==> src/rtl/turbo_rsc_encoder_pkg.sv <==
`default_nettype none
// ============================================================================
// Module      : turbo_enc_pkg
// Description : Shared constants, generator taps and FSM state type for the
//               dual RSC turbo encoder stage.
// Revision    : 1.0  initial release
// ============================================================================
package turbo_enc_pkg;

   localparam int K_DEFAULT     = 4096;
   localparam int CNT_W_DEFAULT = 12;

   // Bit k of a generator selects state bit s[2-k]: bit0 = D^3, bit1 = D^2, bit2 = D.
   localparam logic [2:0] G_FB = 3'b011;   // feedback taps D^2, D^3
   localparam logic [2:0] G_FF = 3'b101;   // feedforward taps D, D^3

   typedef enum logic [1:0] {
      IDLE  = 2'd0,
      DATA  = 2'd1,
      TAIL1 = 2'd2,
      TAIL2 = 2'd3
   } enc_state_t;

   // XOR of the state bits selected by a generator tap mask.
   function automatic logic tap_xor(input logic [2:0] taps, input logic [2:0] s);
      return ^(taps & {s[0], s[1], s[2]});
   endfunction

endpackage
`default_nettype wire

==> src/rtl/turbo_rsc_encoder_if.sv <==
`default_nettype none
// ============================================================================
// Module      : turbo_rsc_encoder_if
// Description : Bit-stream bus between the interleaver buffer, the dual RSC
//               encoder stage and its downstream consumer.
// Revision    : 1.0  initial release
// ============================================================================
interface turbo_rsc_encoder_if;

   logic bin_in;
   logic bin_int_in;
   logic valid_in;
   logic sys_out;
   logic par1_out;
   logic par2_out;
   logic valid_out;
   logic tail_out;
   logic blk_done;
   logic ovf_err;

   // Upstream/environment view: drives bits, observes encoded streams.
   modport master (
      output bin_in, bin_int_in, valid_in,
      input  sys_out, par1_out, par2_out, valid_out, tail_out, blk_done, ovf_err
   );

   // Encoder view.
   modport slave (
      input  bin_in, bin_int_in, valid_in,
      output sys_out, par1_out, par2_out, valid_out, tail_out, blk_done, ovf_err
   );

endinterface
`default_nettype wire

==> src/rtl/turbo_rsc_encoder_rsc.sv <==
`default_nettype none
// ============================================================================
// Module      : rsc_encoder
// Description : One recursive systematic convolutional encoder,
//               g0 = 1+D^2+D^3 (feedback), g1 = 1+D+D^3 (feedforward).
//               Parity and tail bit are combinational; the caller registers.
// Revision    : 1.0  initial release
// ============================================================================
module rsc_encoder
   import turbo_enc_pkg::*;
(
   input  logic clk,
   input  logic reset,
   input  logic step,      // advance the trellis this cycle
   input  logic term,      // termination: feed the feedback bit back as input
   input  logic u,         // information bit
   output logic parity,
   output logic tail_sys   // feedback bit, the systematic bit during termination
);

   logic [2:0] r_state;    // r_state[0] is the newest bit
   logic       w_fb;
   logic       w_u_eff;
   logic       w_a;

   // Trellis equations; with term set the input equals fb so the new bit is 0.
   always_comb begin
      w_fb     = tap_xor(G_FB, r_state);
      w_u_eff  = term ? w_fb : u;
      w_a      = w_u_eff ^ w_fb;
      parity   = w_a ^ tap_xor(G_FF, r_state);
      tail_sys = w_fb;
   end

   // Shift register advances only on a step; otherwise it holds.
   always_ff @(posedge clk or posedge reset) begin
      if (reset) begin
         r_state <= 3'b000;
      end else if (step) begin
         r_state <= {r_state[1:0], w_a};
      end
   end

endmodule
`default_nettype wire

==> src/rtl/turbo_rsc_encoder.sv <==
`default_nettype none
// ============================================================================
// Module      : turbo_rsc_encoder
// Description : Dual RSC encoder stage. Encodes a K-bit block on both the
//               natural and interleaved streams, then terminates encoder 1
//               (TAIL1) and encoder 2 (TAIL2) with three tail steps each.
// Revision    : 1.0  initial release
// ============================================================================
module turbo_rsc_encoder
   import turbo_enc_pkg::*;
#(
   parameter int K     = K_DEFAULT,
   parameter int CNT_W = CNT_W_DEFAULT
)(
   input  logic                 clk,
   input  logic                 reset,
   turbo_rsc_encoder_if.slave   bus
);

   generate
      if ((2 ** CNT_W) < K) begin : g_cnt_w_check
         $error("turbo_rsc_encoder: CNT_W is too narrow to count K bits");
      end
   endgenerate

   localparam logic [CNT_W-1:0] C_LAST = CNT_W'(K - 1);

   enc_state_t       r_state;
   enc_state_t       w_state_nxt;
   logic [CNT_W-1:0] r_cnt;
   logic [CNT_W-1:0] w_cnt_nxt;
   logic [1:0]       r_tcnt;
   logic [1:0]       w_tcnt_nxt;

   logic w_step1, w_step2, w_term1, w_term2;
   logic w_par1, w_par2, w_tsys1, w_tsys2;
   logic w_sys, w_p1, w_p2, w_vld, w_tail, w_done, w_ovf;

   logic r_sys, r_p1, r_p2, r_vld, r_tail, r_done, r_ovf;

   rsc_encoder u_enc1 (
      .clk      (clk),
      .reset    (reset),
      .step     (w_step1),
      .term     (w_term1),
      .u        (bus.bin_in),
      .parity   (w_par1),
      .tail_sys (w_tsys1)
   );

   rsc_encoder u_enc2 (
      .clk      (clk),
      .reset    (reset),
      .step     (w_step2),
      .term     (w_term2),
      .u        (bus.bin_int_in),
      .parity   (w_par2),
      .tail_sys (w_tsys2)
   );

   // State, bit counter and tail-step counter registers.
   always_ff @(posedge clk or posedge reset) begin
      if (reset) begin
         r_state <= IDLE;
         r_cnt   <= '0;
         r_tcnt  <= 2'd0;
      end else begin
         r_state <= w_state_nxt;
         r_cnt   <= w_cnt_nxt;
         r_tcnt  <= w_tcnt_nxt;
      end
   end

   // Next-state, encoder stepping and output selection.
   always_comb begin
      w_state_nxt = r_state;
      w_cnt_nxt   = r_cnt;
      w_tcnt_nxt  = r_tcnt;
      w_step1     = 1'b0;
      w_step2     = 1'b0;
      w_term1     = 1'b0;
      w_term2     = 1'b0;
      w_sys       = 1'b0;
      w_p1        = 1'b0;
      w_p2        = 1'b0;
      w_vld       = 1'b0;
      w_tail      = 1'b0;
      w_done      = 1'b0;
      w_ovf       = 1'b0;

      case (r_state)
         IDLE, DATA: begin
            if (bus.valid_in) begin
               w_step1 = 1'b1;
               w_step2 = 1'b1;
               w_sys   = bus.bin_in;
               w_p1    = w_par1;
               w_p2    = w_par2;
               w_vld   = 1'b1;
               if (r_cnt == C_LAST) begin
                  // Last information bit: counter returns to 0 for the next block.
                  w_cnt_nxt   = '0;
                  w_tcnt_nxt  = 2'd0;
                  w_state_nxt = TAIL1;
               end else begin
                  w_cnt_nxt   = r_cnt + 1'b1;
                  w_state_nxt = DATA;
               end
            end
         end
         TAIL1: begin
            w_ovf   = bus.valid_in;
            w_step1 = 1'b1;
            w_term1 = 1'b1;
            w_sys   = w_tsys1;
            w_p1    = w_par1;
            w_vld   = 1'b1;
            w_tail  = 1'b1;
            if (r_tcnt == 2'd2) begin
               w_tcnt_nxt  = 2'd0;
               w_state_nxt = TAIL2;
            end else begin
               w_tcnt_nxt  = r_tcnt + 2'd1;
            end
         end
         TAIL2: begin
            w_ovf   = bus.valid_in;
            w_step2 = 1'b1;
            w_term2 = 1'b1;
            w_sys   = w_tsys2;
            w_p2    = w_par2;
            w_vld   = 1'b1;
            w_tail  = 1'b1;
            if (r_tcnt == 2'd2) begin
               w_done      = 1'b1;
               w_tcnt_nxt  = 2'd0;
               w_state_nxt = IDLE;
            end else begin
               w_tcnt_nxt  = r_tcnt + 2'd1;
            end
         end
         default: begin
            w_state_nxt = IDLE;
         end
      endcase
   end

   // Registered outputs; ovf_err is sticky until reset.
   always_ff @(posedge clk or posedge reset) begin
      if (reset) begin
         r_sys  <= 1'b0;
         r_p1   <= 1'b0;
         r_p2   <= 1'b0;
         r_vld  <= 1'b0;
         r_tail <= 1'b0;
         r_done <= 1'b0;
         r_ovf  <= 1'b0;
      end else begin
         r_sys  <= w_sys;
         r_p1   <= w_p1;
         r_p2   <= w_p2;
         r_vld  <= w_vld;
         r_tail <= w_tail;
         r_done <= w_done;
         r_ovf  <= r_ovf | w_ovf;
      end
   end

   assign bus.sys_out   = r_sys;
   assign bus.par1_out  = r_p1;
   assign bus.par2_out  = r_p2;
   assign bus.valid_out = r_vld;
   assign bus.tail_out  = r_tail;
   assign bus.blk_done  = r_done;
   assign bus.ovf_err   = r_ovf;

endmodule
`default_nettype wire

==> src/flat_wrapper.sv <==
// flat-port wrapper written by rule: the top's interface ports become plain ports
module turbo_rsc_encoder_flat import turbo_enc_pkg::*;
#(
   parameter int K     = K_DEFAULT,
   parameter int CNT_W = CNT_W_DEFAULT
)
  (clk, reset, bus_bin_in, bus_bin_int_in, bus_valid_in, bus_sys_out, bus_par1_out, bus_par2_out, bus_valid_out, bus_tail_out, bus_blk_done, bus_ovf_err);
  turbo_rsc_encoder_if bus_i ();
  input  logic clk;
  input  logic reset;
  input wire logic [$bits(bus_i.bin_in)-1:0] bus_bin_in;
  input wire logic [$bits(bus_i.bin_int_in)-1:0] bus_bin_int_in;
  input wire logic [$bits(bus_i.valid_in)-1:0] bus_valid_in;
  output wire logic [$bits(bus_i.sys_out)-1:0] bus_sys_out;
  output wire logic [$bits(bus_i.par1_out)-1:0] bus_par1_out;
  output wire logic [$bits(bus_i.par2_out)-1:0] bus_par2_out;
  output wire logic [$bits(bus_i.valid_out)-1:0] bus_valid_out;
  output wire logic [$bits(bus_i.tail_out)-1:0] bus_tail_out;
  output wire logic [$bits(bus_i.blk_done)-1:0] bus_blk_done;
  output wire logic [$bits(bus_i.ovf_err)-1:0] bus_ovf_err;
  assign bus_i.bin_in = bus_bin_in;
  assign bus_i.bin_int_in = bus_bin_int_in;
  assign bus_i.valid_in = bus_valid_in;
  assign bus_sys_out = bus_i.sys_out;
  assign bus_par1_out = bus_i.par1_out;
  assign bus_par2_out = bus_i.par2_out;
  assign bus_valid_out = bus_i.valid_out;
  assign bus_tail_out = bus_i.tail_out;
  assign bus_blk_done = bus_i.blk_done;
  assign bus_ovf_err = bus_i.ovf_err;
  turbo_rsc_encoder #(.K(K), .CNT_W(CNT_W)) u_core (.clk(clk), .reset(reset), .bus(bus_i));
endmodule
==> config.mk <==
export PLATFORM = ihp-sg13g2
export DESIGN_NAME = turbo_rsc_encoder_flat
export DESIGN_NICKNAME = d
export VERILOG_FILES = /design/src/rtl/turbo_rsc_encoder_pkg.sv /design/src/rtl/turbo_rsc_encoder_if.sv /design/src/rtl/turbo_rsc_encoder_rsc.sv /design/src/rtl/turbo_rsc_encoder.sv /design/src/flat_wrapper.sv
export SDC_FILE = /design/constraint.sdc
export NUM_CORES = 1
export LEC_CHECK = 0
export ABC_CLOCK_PERIOD_IN_PS = 900
export BUFFER_PORTS_ARGS = -buffer_cell sg13g2_buf_2
export CAP_MARGIN = 10
export CORE_AREA = 18 18 88 91
export DETAILED_ROUTE_END_ITERATION = 7
export DIE_AREA = 0 0 106 109
export GPL_TIMING_DRIVEN = 0
export PLACE_DENSITY = 0.74
export SKIP_CTS_REPAIR_TIMING = 1
export SLEW_MARGIN = 10
export SYNTH_ARGS = -nofsm -noshare
export SYNTH_HDL_FRONTEND = slang
export SYNTH_HIERARCHICAL = 1
export SYNTH_SLANG_ARGS = --single-unit
==> constraint.sdc <==
create_clock -name clk -period 0.9 [get_ports clk]
set_clock_uncertainty 0.05 [all_clocks]
set_input_delay 0.18 -clock clk [delete_from_list [all_inputs] [get_ports clk]]
set_output_delay 0.18 -clock clk [all_outputs]
set_load 0.01 [all_outputs]
Word level (Yosys, flattened, before mapping) --
Cells that the tools add are included.
Cells by class: $add $sub $neg 2, eq/ne operators 9, multiplexer cells 28, bitwise logic cells 5, reduce and logical (&&, ||, !) cells 10
Operators with widths (number):
- two-way mux 2 bit | 7
- adder 12 x 1 -> 12 bit (second input constant) | 1
- equality test 12 bit (second input constant) | 1
- two-way mux 1 bit | 12
- two-way mux 12 bit | 1
- XOR reduction 3 bit | 4
- case mux 1 bit (2 select lines) | 5
- equality test 2 bit (second input constant) | 3
- inequality test 2 x 1 -> 1 bit (second input constant) | 3
- case mux 2 bit (3 select lines) | 1
- case mux 2 bit (2 select lines) | 1
- AND reduction 2 bit | 2
- OR reduction 2 bit | 2
- bitwise XOR 1 bit | 4
- case mux 1 bit (3 select lines) | 1
- AND reduction 3 bit | 1
- adder 2 x 1 -> 2 bit (second input constant) | 1
- equality test 2 x 1 -> 1 bit (second input constant) | 1
- logical NOT 2 bit | 1
- inequality test 2 bit (second input constant) | 1
- bitwise OR 1 bit | 1
Storage, ports and cells: bits in registers 29, input port bits 5, output and inout port bits 7, logic and storage cells 66

Longest topological paths before layout --
Gate-level depths: netlist of run 1.
depth in word-level cells 7, mapped depth 5, depth with buffers taken out 5

By module --
Netlist of run 1, hierarchy kept.
By module, submodules not included:
- turbo_rsc_encoder | instances 1, cells an instance 88, area each 1818.0 µm², seq. area each 1126.7 µm²
- rsc_encoder | instances 2, cells an instance 15, area each 295.7 µm², seq. area each 147.0 µm²

Worst setup path after synthesis of run 1 --
OpenSTA, ideal clock, no wires.
kind register to register, start point register u_core.r_cnt[4], end point register u_core.r_cnt[10], setup time 0.123 ns, arrival time 0.722 ns, slack 0.005 ns, cell stages (with the launch flop) 6, buffers on the path 1, period minus slack after synthesis 0.895 ns, cells stage by stage dfrbpq_1 -> nand4_1 -> or2_1 -> buf_4 -> nor4_2 -> xor2_1
On the way: cells in the longest elaborated chain, start to end 2, elaborated cells on any way between the ends 3
RTL lines:
- start: declaration | RTL line turbo_rsc_encoder.sv:30 | logic [CNT_W-1:0] r_cnt;
- start signal: assignment | RTL line turbo_rsc_encoder.sv:69 | r_cnt <= w_cnt_nxt;
- adder 12 x 1 -> 12 bit or equality test 12 bit (tied branches) | RTL line turbo_rsc_encoder.sv:106, turbo_rsc_encoder.sv:100
- two-way mux 12 bit (*) | RTL line turbo_rsc_encoder.sv:100 | if (r_cnt == C_LAST) begin
Every way passes the cells marked *; elsewhere a longest branch is shown, timed or not. A chain may end at the register's enable or synchronous reset.

Final worst setup path of run 1 --
start point register u_core.r_state[1], end point register u_core.r_cnt[10]
On the way: cells in the longest elaborated chain, start to end 3, elaborated cells on any way between the ends 4
RTL lines:
- start: declaration | RTL line turbo_rsc_encoder.sv:28 | enc_state_t r_state;
- start signal: assignment | RTL line turbo_rsc_encoder.sv:68 | r_state <= w_state_nxt;
- equality test 2 x 1 -> 1 bit or logical NOT 2 bit (tied branches) | RTL line turbo_rsc_encoder.sv:91 | case (r_state)
- OR reduction 2 bit (*) | RTL line turbo_rsc_encoder.sv:91
- AND reduction 2 bit (no line) (*)
Marked as above.

==> results of run 1 <==
routing by layer:
| layer | vias to the layer above | share of wire (%) | track usage (%) |
|---|---|---|---|
| Metal1 | 495 | - | - |
| Metal3 | 6 | 44 | 7.24 |
| Metal5 | - | 0 | 0 |
| Metal2 | 431 | 56 | 11.5 |
| Metal4 | 0 | 0.43 | 0 |
report_power, final:
group / total, W / internal (W) / switching [W]
clock network: 0.000679 / 0.000374 / 0.000305
registers: 0.00233 / 0.00217 / 0.000169
logic: 0.000644 / 0.000396 / 0.000248
total: 0.00366 / 0.00294 / 0.000721
synthesized netlist by cell type, drive strengths merged (4+ instances only):
cell type,count,area [um^2]
nor2b,4,36.3
xor2,9,131
inv,7,38.1
nand2b,8,72.6
dfrbpq,29,1420
nand2,5,36.3
o21ai,6,54.4
xnor2,12,174
and2,4,36.3
nor3,5,45.4
nor2,6,47.2
mux2,5,98.0
how the worst min path moves through the flow:
stage | end | slack (ns) | cells past startpoint
final | u_core/bus.sys_out | 0.15 | 3
after global routing | u_core/bus.sys_out | 0.12 | 3
after CTS | u_core/bus.sys_out | 0.13 | 3
after detailed placement | u_core/bus.tail_out | 0.21 | 0
after global placement | u_core/bus.tail_out | 0.20 | 0
after floorplan | u_core/bus.tail_out | 0.18 | 0
kinds of logic after synthesis:
family | Yosys count
and+or+nand+nor | 43
DFF | 29
xor gates and xnor gates | 21
AOI/OAI and AO/OA | 10
buffers and inverters | 10
muxes | 5
critical path, stage by stage, from the launching register on:
cell      delay [ns]
dfrbpq_2        0.21
nand3b_1        0.11
buf_4           0.09
buf_4           0.09
nor4_2          0.14
xor2_1          0.13
cells in the final DEF (no fill, tap or decap), types with 4 or more instances in the layout:
master,count
nand2b_1,8
xnor2_1,12
buf_2,12
dfrbpq_2,7
inv_1,10
dfrbpq_1,22
nor3_2,4
mux2_2,4
xor2_1,9
nor2_2,4
buf_4,12
nand2_1,5
buf_1,18
o21ai_1,6
flip-flops by register name (all words and copies together) (netlist names):
signal / cells
u_core/bus.tail_out: 1
u_core/bus.blk_done: 1
u_core/bus.par1_out: 1
u_core/r_state: 2
u_core/bus.sys_out: 1
u_core/r_cnt: 12
u_core/r_tcnt: 2
u_core/u_enc1/r_state: 3
u_core/u_enc2/r_state: 3
u_core/bus.valid_out: 1
u_core/bus.par2_out: 1
u_core/bus.ovf_err: 1
stage by stage:
stage / power (W) / utilization [%] / instance area (um^2)
2_1_floorplan: 0.00275 / - / 2410
3_3_place_gp: 0.00285 / 50.2 / 2510
3_5_place_dp: 0.00289 / 50.9 / 2550
4_1_cts: 0.00357 / 53.9 / 2690
5_1_grt: 0.00384 / 57.7 / 2880
6_report: 0.00366 / 57.7 / 2880
final cells by class:
type | instances | area (um^2)
clock inverter | 3 | 16.3
fill | 263 | 2110
inverter | 7 | 38.1
timing repair buffer | 31 | 261
clock buffer | 9 | 131
multi-input combinational | 79 | 960
buffer | 3 | 45.4
sequential | 29 | 1430
==> flow_summary.json, run 1 <==
{
  "leakagePower_nw": 148,
  "nets": 165,
  "synth_compound_area_share_pct": 4.14,
  "avgSynthCellArea_um2": 20.4,
  "whs_ns": 0.146,
  "crit_type": "reg -> reg",
  "synthCells": 118,
  "syn_nets": 123,
  "grt_max_degree": 9,
  "timing.final.ws_setup_ns": -0.0491,
  "final_cells": 161,
  "die-area_um2": 11600,
  "hold_class": "in -> reg",
  "critPathArrivalTime_ns": 0.99,
  "dp_worst_setup_slack_ns": -0.111,
  "slew_headroom_pct": 90.4,
  "crit_fanout": 7,
  "maxSlewViolCount": 0,
  "violations": "setup timing",
  "fin_crit_sh_pct": 105,
  "grt_pass1_vias": 931,
  "reg2reg_slack_ns": -0.05,
  "antenna_cells": 0,
  "synthXorXnorAreaFrac_pct": 12.7,
  "place_congestion": 0.453,
  "drcViolationCount": 0,
  "core-area_um2": 5000,
  "ir_drop_mv": 12.8,
  "io_buffer_count": 11,
  "fin_setup_tns_ns": -0.164,
  "finalHoldViolCount": 0,
  "antenna_found_initial": 0,
  "ant_nets": 0,
  "crit_required_ns": 0.94,
  "row_count": 19,
  "cts_buffers": 9,
  "r2r_end": "u_core/r_cnt[10]",
  "grt_use_total_pct": 4.59,
  "cts_htree_levels": 3,
  "setup-violations-final": 6,
  "worstHoldStart": "bus_bin_in",
  "clkTransAtPathRegs_ns": 0.04,
  "synth_simple_gate_area_share_pct": 17.1,
  "synthesis.area_um2": 2410,
  "r2r-start": "u_core/r_state[1]",
  "wl_metal2_um": 1920,
  "dr_wl_metal4_um": 15,
  "synth_comb_area_leader": "simple AND/OR/NAND/NOR gates",
  "rsz0062_at_grt": "true",
  "clock_latency_ns": 0.22,
  "die_h_um": 109,
  "finalCriticalPeriod_ns": 0.949,
  "fp.dieW_um": 106,
  "initialDrtViolationCount": 60,
  "drive_above_1_share_pct": 29.8,
  "drv_fanout": 0,
  "ys_seq_area_share_pct": 59.0,
  "tap_cells": 0,
  "yosys_warnings": 6,
  "ctsRootBufferMaster": "buf_4",
  "gr-total-overflow": 0,
  "pwr_density_cell_nw_per_um2": 1270,
  "worst_pin_slew_ns": 0.240,
  "synth.distinct_cells": 24,
  "status": "finished with violations",
  "r2r_cells": 5,
  "synth_ff_type": "dfrbpq_1",
  "area_delta_synth_final_pct": 19.7,
  "dp_hpwl_um": 2480,
  "crit_end": "u_core/r_cnt[10]",
  "drtPass1Iterations": 4,
  "fmax_mhz": 1050,
  "num_io_pins": 12,
  "via_per_inst": 5.79,
  "cts_tree": "done",
  "dr_wl_metal3_um": 1530,
  "clock_sinks": 29,
  "maxCapViolations": 0,
  "crit_start": "u_core/r_state[1]",
  "ys_seq_elements": 29,
  "grt_pass1_wl_um": 5600,
  "cp-end-kind": "flop",
  "drt_wl_total_um": 3460,
  "synthMuxAreaShare_pct": 4.07,
  "start_kind": "flop",
  "initial_core_util_pct": 48.2,
  "cts_buffer_depth": 2,
  "wire_per_inst_um": 21.5,
  "vias": 932,
  "dp_cells": 134
}
(Power assumes the default switching activity.)
==> run 2: changes to the inputs <==
--- a/config.mk
+++ b/config.mk
@@ -5,7 +5,7 @@
 export SDC_FILE = /design/constraint.sdc
 export NUM_CORES = 1
 export LEC_CHECK = 0
-export ABC_CLOCK_PERIOD_IN_PS = 900
+export ABC_CLOCK_PERIOD_IN_PS = 830
 export BUFFER_PORTS_ARGS = -buffer_cell sg13g2_buf_2
 export CAP_MARGIN = 10
 export CORE_AREA = 18 18 88 91
==> constraint.sdc (replaced) <==
create_clock -name clk -period 0.83 [get_ports clk]
set_clock_uncertainty 0.05 [all_clocks]
set_input_delay 0.166 -clock clk [delete_from_list [all_inputs] [get_ports clk]]
set_output_delay 0.166 -clock clk [all_outputs]
set_load 0.01 [all_outputs]
==> run 2 against run 1 <==
Compared with the run above:
- the flow still finishes with violations (setup timing)
- via count grew 1.5%
- core utilization grew 1.5 points
- wire length grew 6.3%
- die area is the same
- non-clock buffer count grew 2
- global-route usage grew 0.15 points
- maximum frequency shrank 5.4%
- combinational power grew 12%
- sequential share of layout area shrank 1.3 points
- largest cell class unchanged
- cell area grew 2.6%
- first-iteration DRC count shrank 57%
- clock-buffer cell count grew 4
==> flow_summary.json, run 2 (synthesis gave the netlist of run 1 again) <==
{
  "status": "finished with violations",
  "violations": "setup timing",
  "fin_crit_sh_pct": 121,
  "finalCriticalPeriod_ns": 1.00,
  "cts_buffers": 9,
  "maxSlewViolCount": 0,
  "clkTransAtPathRegs_ns": 0.04,
  "gr-total-overflow": 0,
  "final_common_cell": "dfrbpq_1",
  "crit_type": "reg -> reg",
  "drt_wl_total_um": 3680,
  "slew_headroom_pct": 93.6,
  "area_delta_synth_final_pct": 22.8,
  "initialDrtViolationCount": 26,
  "grtUsagemetal4_pct": 0,
  "fillerInstances": 252,
  "core-area_um2": 5000,
  "clock_latency_ns": 0.21,
  "hold_class": "in -> async",
  "regMostFlops": "u_core/r_cnt",
  "vias": 946,
  "cp-end-kind": "flop",
  "via_per_inst": 5.66,
  "die_h_um": 109,
  "busiest_layer": "Metal2",
  "start_kind": "flop",
  "power.total_w": 0.00407,
  "maxCapViolations": 0,
  "grt_max_degree": 9,
  "nets": 167,
  "crit_fanout": 7,
  "layout_common_cells": "dfrbpq_1 (23), buf_1 (21), buf_2 (14), xnor2_1 (12), buf_4 (11)",
  "antenna_cells": 0,
  "path_cells": "nand4_1, or2_1, buf_8, buf_1, nor3_2, xnor2_1",
  "tap_cells": 0,
  "io_buffer_count": 11,
  "num_io_pins": 12,
  "grt_use_total_pct": 4.74,
  "ctsRootBufferMaster": "buf_4",
  "cp_slowest_cell": "dfrbpq_2",
  "wire_per_inst_um": 22.0,
  "drtPass1Iterations": 4,
  "pwr_density_cell_nw_per_um2": 1370,
  "use_metal2_pct": 12.4,
  "ir_drop_mv": 15.2,
  "dp_worst_setup_slack_ns": -0.462,
  "final_core_util_pct": 59.2,
  "r2r_end": "u_core/r_cnt[9]",
  "cpPeakStageDelay_ns": 0.20,
  "largest_reg_flops": 12,
  "die-area_um2": 11600,
  "grt_pass1_wl_um": 5770,
  "r2r_cells": 6,
  "cts_buffer_depth": 2,
  "timing.final.ws_setup_ns": -0.174,
  "dp_hpwl_um": 2570,
  "antenna_found_initial": 0,
  "cts_htree_levels": 3,
  "fmax_mhz": 996,
  "row_count": 19,
  "cts_tree": "done",
  "drv_fanout": 0,
  "worst_pin_slew_ns": 0.162,
  "critPathArrivalTime_ns": 1.04,
  "clock_sinks": 29,
  "place_congestion": 0.454,
  "critPathBufInv": 2,
  "drive_above_1_share_pct": 30.5,
  "reg2reg_slack_ns": -0.17,
  "finalHoldViolCount": 0,
  "ant_nets": 0,
  "gr-usage-metal3_pct": 7.11,
  "grt_pass1_vias": 907,
  "critPathTopFamily": "simple AND/OR/NAND/NOR gates",
  "r2r-start": "u_core/r_cnt[3]",
  "crit_required_ns": 0.87,
  "largestRegisters": "u_core/r_cnt: 12 flops, u_core/u_enc1/r_state: 3 flops, u_core/u_enc2/r_state: 3 flops",
  "rsz0062_at_grt": "true",
  "crit_start": "u_core/r_cnt[3]",
  "setup-violations-final": 21,
  "drcViolationCount": 0,
  "fp.dieW_um": 106,
  "leakagePower_nw": 147,
  "initial_core_util_pct": 48.2
}
-- run 2: cell count changes in the layout (fill, tap and decap cells not counted), sizes merged --
cell,delta
buf,+6
-- run 2: worst max-delay path by stage --
stage                                      to  cells past startpoint
after CTS                 u_core/bus.tail_out                      5
after global routing        u_core/r_state[1]                      5
after floorplan              u_core/r_cnt[10]                      5
after detailed placement      u_core/r_cnt[3]                      5
final                         u_core/r_cnt[9]                      6
after global placement        u_core/r_cnt[8]                      2
-- run 2: through the flow --
step	hold slack (ns)	TNS, ns	cells	area (um^2)
after detailed placement	0.208	-6.92	133	2590
after CTS	0.135	-3.96	149	2770
after global routing	0.132	-3.50	167	2960
final	0.140	-2.20	167	2960
after floorplan	0.186	-0.149	118	2460
after global placement	0.210	-6.45	129	2560
-- run 2: power by group --
group	total [W]	internal [W]	switching [W]
clock network	0.000801	0.000460	0.000340
logic	0.000723	0.000434	0.000289
registers	0.00254	0.00235	0.000192
total	0.00407	0.00324	0.000822
-- run 2: final cells by class --
class	count	area [um^2]	area share, %
sequential	29	1430	48.4
inverter	7	38.1	1.29
buffer	3	56.2	1.90
timing repair buffer	33	294	9.93
clock buffer	13	160	5.40
multi-input combinational	79	963	32.6
clock inverter	3	16.3	0.552
-- run 2: routing by layer --
layer	wire, um	vias up	part of all wire [%]
Metal5	7	-	0.19
Metal4	70	2	1.9
Metal3	1500	20	41
Metal2	2100	416	57
Metal1	-	508	-
==> run 3: changes to the inputs <==
--- a/config.mk
+++ b/config.mk
@@ -14,6 +14,7 @@
 export GPL_TIMING_DRIVEN = 0
 export PLACE_DENSITY = 0.74
 export SKIP_CTS_REPAIR_TIMING = 1
+export SKIP_LAST_GASP = 1
 export SLEW_MARGIN = 10
 export SYNTH_ARGS = -nofsm -noshare
 export SYNTH_HDL_FRONTEND = slang
==> run 3 against run 2 <==
Compared with the run above:
- the run still ends with setup timing unresolved
- setup slack is essentially flat
- worst hold slack is essentially flat
- flip-flop and latch count is the same
- critical path type unchanged
- largest power group unchanged
- critical endpoint unchanged
- highest routed layer is now Metal4
- largest cell class unchanged
==> flow_summary.json, run 3 (synthesis gave the netlist of run 1 again) <==
{
  "final_cells": 167,
  "violations": "setup timing",
  "fin_crit_sh_pct": 121,
  "start_kind": "flop",
  "ant_nets": 0,
  "critPathArrivalTime_ns": 1.04,
  "largestRegisters": "u_core/r_cnt: 12 flops, u_core/u_enc1/r_state: 3 flops, u_core/u_enc2/r_state: 3 flops",
  "cts_htree_levels": 3,
  "cts_tree": "done",
  "cts_buffers": 9,
  "row_count": 19,
  "drv_fanout": 0,
  "nets": 167,
  "place_congestion": 0.454,
  "antenna_found_initial": 0,
  "clock_latency_ns": 0.21,
  "finalHoldViolCount": 0,
  "ctsRootBufferMaster": "buf_4",
  "whs_ns": 0.141,
  "drcViolationCount": 0,
  "slew_headroom_pct": 93.6,
  "initial_core_util_pct": 48.2,
  "finalCriticalPeriod_ns": 1.00,
  "final_common_cell": "dfrbpq_1",
  "regMostFlops": "u_core/r_cnt",
  "cp-end-kind": "flop",
  "setup-violations-final": 21,
  "fp.dieW_um": 106,
  "wire_per_inst_um": 22.1,
  "rsz0062_at_grt": "true",
  "fmax_mhz": 996,
  "via_per_inst": 5.63,
  "leakagePower_nw": 147,
  "drt_wl_total_um": 3690,
  "largest_reg_flops": 12,
  "timing.final.ws_setup_ns": -0.174,
  "grt_pass1_wl_um": 5770,
  "vias": 941,
  "fillerInstances": 253,
  "initialDrtViolationCount": 29,
  "maxSlewViolCount": 0,
  "grt_pass1_vias": 907,
  "cts_buffer_depth": 2,
  "drtPass1Iterations": 4,
  "maxCapViolations": 0,
  "final_core_util_pct": 59.2,
  "status": "finished with violations",
  "die_h_um": 109,
  "grt_max_degree": 9,
  "hold_class": "in -> async",
  "fin_setup_tns_ns": -2.27,
  "gr-total-overflow": 0,
  "pwr_density_cell_nw_per_um2": 1370,
  "die-area_um2": 11600,
  "dp_cells": 133,
  "dp_worst_setup_slack_ns": -0.462,
  "crit_fanout": 7,
  "io_buffer_count": 11,
  "grt_use_total_pct": 4.74,
  "drive_above_1_share_pct": 29.9,
  "r2r_cells": 6,
  "core-area_um2": 5000,
  "clkTransAtPathRegs_ns": 0.04,
  "crit_required_ns": 0.87,
  "num_io_pins": 12,
  "clock_sinks": 29,
  "tap_cells": 0,
  "antenna_cells": 0,
  "layout_common_cells": "dfrbpq_1 (23), buf_1 (22), buf_2 (13), xnor2_1 (12), buf_4 (11)",
  "ir_drop_mv": 15.2,
  "area_delta_synth_final_pct": 22.7,
  "dp_hpwl_um": 2570,
  "crit_type": "reg -> reg",
  "worst_pin_slew_ns": 0.161
}
run 3: cell count changes in the layout (fill, tap and decap cells not counted):
cell	before	now
buf_1	21	22
buf_2	14	13
run 3: power breakdown:
group	total [W]	switching (W)	internal (W)
sequential	0.00254	0.000193	0.00235
clock	0.000801	0.000341	0.000460
combinational	0.000722	0.000288	0.000434
total	0.00407	0.000822	0.00324
run 3: metrics by stage:
stage	cell area (um^2)	total power (W)
global placement	2560	0.00312
finish	2960	0.00407
floorplan	2460	0.00300
global route	2960	0.00425
CTS	2770	0.00397
detailed placement	2590	0.00317
run 3: path summary, 6_finish.rpt:
path	endpoint	startpoint	slack (ns)
worst max-delay path	u_core/r_cnt[9]	u_core/r_cnt[3]	-0.17
worst min-delay path	u_core/r_cnt[5]	reset	0.14
worst max register to register	u_core/r_cnt[9]	u_core/r_cnt[3]	-0.17
worst min register to register	u_core/bus.tail_out	u_core/r_state[1]	0.19
max in group asynchronous	u_core/bus.tail_out	reset	0.06
min in group clk	u_core/bus.ovf_err	bus_valid_in	0.14
run 3: layout make-up:
cell class / count / area (um^2) / area share [%]
Buffer: 3 / 54.4 / 1.84
Clock buffer: 13 / 160 / 5.40
Sequential cell: 29 / 1430 / 48.4
Timing Repair Buffer: 33 / 294 / 9.94
Multi-Input combinational cell: 79 / 963 / 32.6
Inverter: 7 / 38.1 / 1.29
Clock inverter: 3 / 16.3 / 0.552
run 3: per-layer routing:
layer / share of wire [%] / track usage (%) / vias up / wire [um]
Metal5: 0 / 0 / - / 0
Metal4: 2.6 / 0 / 0 / 96
Metal3: 41 / 7.11 / 18 / 1530
Metal2: 56 / 12.4 / 415 / 2070
Metal1: - / - / 508 / -
run 3: critical path: stages, from the launching register on:
cell and delay, ns:
dfrbpq_2 0.20, nand4_1 0.14, or2_1 0.15, buf_8 0.09, buf_1 0.08, nor3_2 0.08, xnor2_1 0.10
